**src/rtl/dsa_pkg.sv**
```systemverilog
// dsa_pkg
// Shared types and constants for the bilinear DSA job scheduler.
//   sched_state_t : scheduler FSM states
//   CFG_W         : width of each job configuration field
//   PERF_W        : width of the job cycle counter
//   job_cfg_t     : latched job configuration {in_w, in_h, scale_q88}
package dsa_pkg;

  localparam int CFG_W  = 16;
  localparam int PERF_W = 32;

  typedef enum logic [2:0] {
    INIT_CLR,
    IDLE,
    CLEAR,
    LAUNCH,
    RUN
  } sched_state_t;

  typedef struct packed {
    logic [CFG_W-1:0] in_w;
    logic [CFG_W-1:0] in_h;
    logic [CFG_W-1:0] scale_q88;
  } job_cfg_t;

endpackage

```
**src/rtl/dsa_clr_seq.sv**
```systemverilog
// dsa_clr_seq
// Address sweeper used to zero the output BRAM. After reset, or after a
// one-cycle start, it walks addresses 0 .. 2^AW-1, one per cycle, then
// goes inactive with the address wrapped back to 0.
// Ports:
//   clk_50  in   system clock
//   rst     in   synchronous active-high reset (begins a sweep)
//   start   in   begin a new sweep from address 0
//   active  out  sweep in progress (doubles as the write enable)
//   addr    out  current write address
//   last    out  this cycle writes the final address
module dsa_clr_seq
  import dsa_pkg::*;
#(
  parameter int AW = 12
) (
  input  logic          clk_50,
  input  logic          rst,
  input  logic          start,
  output logic          active,
  output logic [AW-1:0] addr,
  output logic          last
);

  assign last = active && (addr == {AW{1'b1}});

  // Reset starts a sweep immediately so the BRAM is cleared at power-up
  // without needing an explicit start from the scheduler.
  always_ff @(posedge clk_50) begin
    if (rst) begin
      active <= 1'b1;
      addr   <= '0;
    end else if (start) begin
      active <= 1'b1;
      addr   <= '0;
    end else if (active) begin
      addr <= addr + 1'b1;
      if (last) begin
        active <= 1'b0;
      end
    end
  end

endmodule

```
**src/rtl/dsa_job_sched.sv**
```systemverilog
// dsa_job_sched
// Job scheduler for the bilinear DSA. Accepts single-cycle start requests
// from the switch or JTAG, latches job configuration and engine select,
// clears the output BRAM, launches exactly one core and supervises its
// completion with a timeout.
// Ports:
//   clk_50, rst                     clock, synchronous active-high reset
//   req_sw, req_jtag, req_simd      start requests and engine mode
//   cfg_in_w/cfg_in_h/cfg_scale_q88 job parameters at request time
//   busy_*/done_*                   core status (only selected done used)
//   start_seq, start_simd           one-cycle launch pulses
//   sel_simd, job_*                 latched engine select and parameters
//   clr_active, clr_waddr, clr_we   BRAM clear write port
//   sched_busy                      high outside IDLE
//   job_done, job_tmo, req_drop     sticky status, cleared on accept
//   job_cycles, job_count           perf counters
module dsa_job_sched
  import dsa_pkg::*;
#(
  parameter int AW    = 12,
  parameter int TMO_W = 24
) (
  input  logic              clk_50,
  input  logic              rst,
  input  logic              req_sw,
  input  logic              req_jtag,
  input  logic              req_simd,
  input  logic [CFG_W-1:0]  cfg_in_w,
  input  logic [CFG_W-1:0]  cfg_in_h,
  input  logic [CFG_W-1:0]  cfg_scale_q88,
  input  logic              busy_seq,
  input  logic              done_seq,
  input  logic              busy_simd,
  input  logic              done_simd,
  output logic              start_seq,
  output logic              start_simd,
  output logic              sel_simd,
  output logic [CFG_W-1:0]  job_in_w,
  output logic [CFG_W-1:0]  job_in_h,
  output logic [CFG_W-1:0]  job_scale_q88,
  output logic              clr_active,
  output logic [AW-1:0]     clr_waddr,
  output logic              clr_we,
  output logic              sched_busy,
  output logic              job_done,
  output logic              job_tmo,
  output logic              req_drop,
  output logic [PERF_W-1:0] job_cycles,
  output logic [15:0]       job_count
);

  sched_state_t     state;
  job_cfg_t         job_cfg;
  logic [TMO_W-1:0] tmo_cnt;
  logic             any_req;
  logic             sel_done;
  logic             tmo_hit;
  logic             clr_start;
  logic             clr_run;
  logic             clr_last;

  // Core busy lines are not needed: completion is judged by done alone.
  logic unused_busy;
  assign unused_busy = busy_seq ^ busy_simd;

  assign any_req   = req_sw | req_jtag;
  assign sel_done  = sel_simd ? done_simd : done_seq;
  assign tmo_hit   = (tmo_cnt == {TMO_W{1'b1}});
  assign clr_start = (state == IDLE) && any_req;

  assign job_in_w      = job_cfg.in_w;
  assign job_in_h      = job_cfg.in_h;
  assign job_scale_q88 = job_cfg.scale_q88;

  // The same sweeper serves the power-up clear and the per-job clear; its
  // registered active flag is both the port ownership flag and write enable.
  dsa_clr_seq #(
    .AW (AW)
  ) u_clr_seq (
    .clk_50 (clk_50),
    .rst    (rst),
    .start  (clr_start),
    .active (clr_run),
    .addr   (clr_waddr),
    .last   (clr_last)
  );

  assign clr_active = clr_run;
  assign clr_we     = clr_run;

  // Scheduler FSM with registered status, perf counters and timeout.
  // The timeout counter starts at 1 on the first RUN cycle, so reaching
  // all-ones means 2^TMO_W-1 RUN cycles have elapsed. Done is tested first
  // so a completion coinciding with the timeout still counts as normal.
  always_ff @(posedge clk_50) begin
    if (rst) begin
      state      <= INIT_CLR;
      sched_busy <= 1'b1;
      sel_simd   <= 1'b0;
      job_cfg    <= '0;
      job_done   <= 1'b0;
      job_tmo    <= 1'b0;
      req_drop   <= 1'b0;
      job_cycles <= '0;
      job_count  <= '0;
      start_seq  <= 1'b0;
      start_simd <= 1'b0;
      tmo_cnt    <= '0;
    end else begin
      start_seq  <= 1'b0;
      start_simd <= 1'b0;

      if (any_req && (state != IDLE)) begin
        req_drop <= 1'b1;
      end

      case (state)
        INIT_CLR: begin
          if (clr_last) begin
            state      <= IDLE;
            sched_busy <= 1'b0;
          end
        end

        IDLE: begin
          if (any_req) begin
            state      <= CLEAR;
            sched_busy <= 1'b1;
            sel_simd   <= req_simd;
            job_cfg    <= '{in_w: cfg_in_w, in_h: cfg_in_h, scale_q88: cfg_scale_q88};
            job_done   <= 1'b0;
            job_tmo    <= 1'b0;
            req_drop   <= 1'b0;
            job_cycles <= '0;
          end
        end

        CLEAR: begin
          if (clr_last) begin
            state      <= LAUNCH;
            start_simd <= sel_simd;
            start_seq  <= ~sel_simd;
          end
        end

        LAUNCH: begin
          state      <= RUN;
          job_cycles <= PERF_W'(1);
          tmo_cnt    <= TMO_W'(1);
        end

        RUN: begin
          if (job_cycles != {PERF_W{1'b1}}) begin
            job_cycles <= job_cycles + 1'b1;
          end
          tmo_cnt <= tmo_cnt + 1'b1;
          if (sel_done) begin
            job_done   <= 1'b1;
            job_count  <= job_count + 1'b1;
            state      <= IDLE;
            sched_busy <= 1'b0;
          end else if (tmo_hit) begin
            job_tmo    <= 1'b1;
            state      <= IDLE;
            sched_busy <= 1'b0;
          end
        end

        default: begin
          state      <= INIT_CLR;
          sched_busy <= 1'b1;
        end
      endcase
    end
  end

endmodule

```
**config.mk**
```make
export PLATFORM = ihp-sg13g2
export DESIGN_NAME = dsa_job_sched
export DESIGN_NICKNAME = d
export VERILOG_FILES = /design/src/rtl/dsa_pkg.sv /design/src/rtl/dsa_clr_seq.sv /design/src/rtl/dsa_job_sched.sv
export SDC_FILE = /design/constraint.sdc
export NUM_CORES = 1
export LEC_CHECK = 0
export ABC_CLOCK_PERIOD_IN_PS = 1730
export BUFFER_PORTS_ARGS = -buffer_cell sg13g2_buf_2
export CAP_MARGIN = 40
export CORE_MARGIN = 30
export CORE_UTILIZATION = 38
export CTS_CLUSTER_DIAMETER = 60
export DETAILED_ROUTE_END_ITERATION = 10
export REMOVE_ABC_BUFFERS = 1
export SLEW_MARGIN = 10
export SYNTH_ARGS = -nofsm -noshare
export SYNTH_HDL_FRONTEND = slang
export SYNTH_SLANG_ARGS = --single-unit
```
**constraint.sdc**
```tcl
create_clock -name clk_50 -period 1.73 [get_ports clk_50]
set_input_delay 0.346 -clock clk_50 [delete_from_list [all_inputs] [get_ports clk_50]]
set_output_delay 0.346 -clock clk_50 [all_outputs]
set_load 0.01 [all_outputs]
```
==> After elaboration in Yosys (flattened, before gate mapping) <==
Cells that the tools add are included.
W data, S select, Z words.
{ "op_classes": {"n_addsub": 4, "eq_ne": 16, "n_mux": 27, "bitwise": 5, "n_reduce_logical": 17} }
{ "op_table": {"columns": ["op", "n"], "rows": [
  ["$pmux W32 S3", 1],
  ["$mux W32", 2],
  ["$pmux W24 S2", 1],
  ["$add A32 B1 Y32 const B", 1],
  ["$ne A32 B32 Y1 const B", 1],
  ["$add A24 B1 Y24 const B", 1],
  ["$eq A24 B24 Y1 const B", 1],
  ["$add A16 B1 Y16 const B", 1],
  ["$mux W3", 5],
  ["$pmux W3 S5", 1],
  ["$mux W1", 14],
  ["$ne A2 B2 Y1 const B", 7],
  ["$add A12 B1 Y12 const B", 1],
  ["$eq A12 B12 Y1 const B", 1],
  ["$reduce_and A4 Y1", 3],
  ["$eq A3 B2 Y1 const B", 2],
  ["$reduce_and A3 Y1", 2],
  ["$not A1 Y1", 4],
  ["$pmux W1 S2", 2],
  ["$pmux W1 S4", 1],
  ["$reduce_and A2 Y1", 2],
  ["$reduce_bool A2 Y1", 2],
  ["$reduce_or A2 Y1", 2],
  ["$eq A3 B1 Y1 const B", 1],
  ["8 further kinds", 10]
]} }
{ "word_totals": {"regBits": 143, "out_inout_bits": 117} }

==> Logic depth before layout (Yosys ltp) <==
{ "logic_depth": {"ltp_word": 5, "depth_mapped": 9} }

==> By module <==
From an unflattened synthesis, not the netlist that was laid out.
{ "unflattened": {"hier_cells": 854, "hier_area_um2": 13649.3} }
{ "modules_own_cells": {"columns": ["mod", "n_inst", "cells_each", "area_per_inst_um2", "seq_area_each_um2"], "rows": [
  ["dsa_job_sched", 1, 779, 12375.6, 6368.5],
  ["dsa_clr_seq", 1, 75, 1273.7, 636.9]
]} }

==> Worst setup path before layout <==
Ideal clock, no wire load.
{ "synth_timing": {"path_type": "register to register", "start": "register job_cycles[16]", "end": "register job_cycles[23]", "t_arrival_ps": 1257, "t_required_ps": 1592, "path_slack_ps": 334, "path_stages_with_launch": 8, "path_buffers": 2, "period_less_slack_ps": 1396, "cell_sequence": "dfrbpq_1 -> buf_8 -> nand4_1 -> nor4_2 -> nand4_1 -> buf_4 -> nor2b_2 -> a221oi_1"} }
{ "synth_via": {"elab_chain_len": 3} }
{ "synth_lines": {"columns": ["item", "line", "source"], "rows": [
  ["from (decl)", "dsa_job_sched.sv:48", "output logic [PERF_W-1:0] job_cycles,"],
  ["from (signal assigned)", "dsa_job_sched.sv:154", "job_cycles <= job_cycles + 1'b1;"],
  ["$add A32 B1 Y32 / $ne A32 B32 Y1 (equally long branches)", "dsa_job_sched.sv:154, dsa_job_sched.sv:153", null],
  ["$mux W32 / $ne A2 B2 Y1 (equally long branches)", null, null],
  ["$pmux W32 S3 / $reduce_and A3 Y1 (equally long branches)", null, null]
]} }
Several ways; a longest one is shown, not always the timed one. The select of a mux whose other input is x is not followed.
A chain may end at the register's enable or synchronous reset.

==> Final worst setup path <==
{ "layout_timing": {"start": "register job_cycles[16]", "end": "register job_cycles[14]"} }
{ "layout_via": {"elab_chain_len": 3} }
{ "layout_lines": {"columns": ["item", "line", "source"], "rows": [
  ["$ne A32 B32 Y1", "dsa_job_sched.sv:153", "if (job_cycles != {PERF_W{1'b1}}) begin"],
  ["$ne A2 B2 Y1 (no source line)", null, null],
  ["$reduce_and A3 Y1 (no source line)", null, null]
]} }
No other way between the ends.

==> impl_results.md <==
* YS warnings at 1
* RSZ-0062 raised after global routing: no
* CTS root buf: buf_8
* CP Buf/Inv Count at 1
* CTS tree: done
* Cell chain of the critical path: nand4_1 > nor4_2 > and4_1 > a21oi_2 > buf_2 > a22oi_1
* Synth top area cells: dfrbpq_1, nand2_1, a21oi_1
* Slowest stage cell, crit path: nor4_2
* Synthesized area at 0.0136 mm2
* CP Depth at 6
* Ys flop type: dfrbpq_1
* Sequential Power Share at 52.1%
* Worst slew margin at 85.1%
* CP Capture Type: flip-flop
* DRT Pass-1 Iters at 8
* Fin crit share at 88.8%
* TAP cells at 0
* Die Area at 0.0621 mm2
* Clock sink count at 143
* Largest net degree at the start of global routing at 17
* Vias in the first global route at 7,159
* P&R area growth vs syn at 31.0%
* Routed wire length at 32.3 mm
* Commonest non-fill, non-tap cell in the layout: buf_2
* Clock transition at path regs at 0.03 ns
* First-pass GRT wire length at 48.8 mm
* Yosys top cell area share at 51.5%
* Initial Util at 38.9%
* Combinational share of power at 2.3%
* Row cnt at 49
* Routed wl Metal3 at 16.3 mm
* Hold Crit Depth at 3
* Final min period at 1.54 ns
* H-tree depth at 5
* All-layer global routing usage at 6.82%
* GP Congestion at 0.591
* Vias per inst at 5.51
* Pint at 0.00735 W
* Status: complete, but fails checks
* Remaining Overflow, GRT at 0
* F_max at 651 MHz
* TritonCTS buffer count at 49
* Crit path DAT at 1.77 ns
* Core area at 0.0349 mm2
* Post-DP HPWL at 26.0 mm
* Share of layout cells above drive strength 1 at 18.6%
* Worst-Margin Slew at 0.372 ns
* Sw Share at 15.5%
* Tot Pwr at 0.00870 W
* Count of pins over their slew limit at 0
* Clock latency on the worst-skew pair at 0.37 ns
* Final ANT Viol Nets at 0
* Startpoint type of the worst setup path: flip-flop
* Setup WS pre-CTS at 0.214 ns
* Static leakage at 1140 nW
* DIE HEIGHT at 249 um
* DR WL/cell at 25.7 um
* Clk_skew at 0.00627 ns
* Final Util at 51.0%
* Failing checks: fanout limit
* Min Hold Slack at 0.148 ns
* #FFs+latches synth at 143
* Vias post-DR at 6,919
* Max-fanout violation count at 1
* CP Class: reg -> reg
* Initial antenna violation count at 0
* CTS Hold Bufs at 0
* Gate count of the mapped netlist at 860
* Worst path max stage delay at 0.32 ns
* Cell Pwr Density at 488 mW/mm2
* Post-synthesis sequential area ratio at 51.5%
* DR iter-0 viols at 324
* R2R depth at 6
* Final setup fails at 0
* Class of the worst hold path: in -> reg
* # DRC at 0
* Clock power share at 45.6%
* Antenna cells at 0
* Die width at 249 um
* Largest delay share family, worst path: simple AND/OR/NAND/NOR gates
* Net switching power at 0.00135 W
* Area leader, netlist: dfrbpq_1
* I/O Buffers at 171
* Clock tree buffer depth at 3
* Crit-path max FO at 8
* Layout Nets at 1,299
* Top Ports at 174
* Fin. Hold Viols at 0
* WP data required at 1.96 ns
* Yosys cell types at 34
* Leading cell types in the layout, fill and taps excluded: buf_2, nand2_1, dfrbpq_1, tiehi, a21oi_1
* # resized after CTS at 0
* Worst VDD drop at 8.95 mV
* Metal4 WL post-DR at 744 um
* Max Cap Viol at 0
* DRT Metal2 WL at 15.1 mm
* Setup slack after layout at 0.193 ns
* Syn_area_per_cell at 15.8 um2
* Setup bufs post-CTS at 0
==> per-layer routing <==
metal | global-route usage (%) | share of wire [%]
Metal4 | 0.167 | 2.3
Metal3 | 12.5 | 51
Metal2 | 14.8 | 47
Metal5 | 0 | 0.090
==> cell usage after synthesis, drive strengths merged, types with 17 or more instances <==
cell and n:
nand2 147, dfrbpq 143, a21oi 104, buf 71, nor2 58, nand4 42, inv 37, nand3 37
o21ai 37, nor3 26, and2 20, a21o 17
==> metrics by stage <==
step                      cells  cell area [um2]  setup TNS (ns)
after floorplan             931            14000           -4.12
after global placement     1191            16200               0
after detailed placement   1191            16200               0
after CTS                  1255            17800               0
after global routing       1255            17800               0
final                      1255            17800               0
==> power by group through the flow <==
stage	logic (W)	registers (W)	clock network, W
floorplan	0.0000754	0.00457	0
global placement	0.000195	0.00457	0
detailed placement	0.000197	0.00457	0
CTS	0.000198	0.00454	0.00403
global route	0.000225	0.00454	0.00419
finish	0.000199	0.00454	0.00397
==> worst paths after layout <==
check,from,endpoint,slack [ns]
worst max-delay path,job_cycles[16],job_cycles[14],0.19
worst min-delay path,cfg_scale_q88[4],job_scale_q88[4],0.15
worst max register to register,job_cycles[16],job_cycles[14],0.19
worst min register to register,req_drop,req_drop,0.29
==> layout make-up <==
| cell class | instances | area (um2) |
|---|---|---|
| clock buffers | 49 | 1500 |
| flip-flops and latches | 143 | 7010 |
| fillers | 2091 | 17100 |
| repair buffers | 260 | 2220 |
| tie cells | 143 | 1040 |
| multi-input cells | 608 | 5760 |
| inverters | 37 | 201 |
| clock inverters | 15 | 81.6 |
==> registers in the layout, indices dropped and copies added, names as in the netlist <==
register / flops
start_simd: 1
u_clr_seq.active: 1
job_in_w: 16
job_count: 16
state: 3
sel_simd: 1
sched_busy: 1
job_in_h: 16
job_tmo: 1
job_scale_q88: 16
tmo_cnt: 24
job_done: 1
start_seq: 1
job_cycles: 32
u_clr_seq.addr: 12
req_drop: 1
==> cells by family after synthesis <==
group           share of synthesized area, %
mux                                     1.07
flops                                   51.5
other cells                           0.0534
compound gates                          13.2
xor+xnor                                2.88
buf+inv                                 6.06
simple gates                            25.3
==> worst reg2reg max path, delay by kind of cell, from the launching register on <==
family / cells / stage delay (ns)
flip-flops: 1 / 0.25
AO/OA/AOI/OAI: 2 / 0.18
buffers and inverters: 1 / 0.17
AND/OR/NAND/NOR: 3 / 0.80
Power figures use the tool's default switching activity.
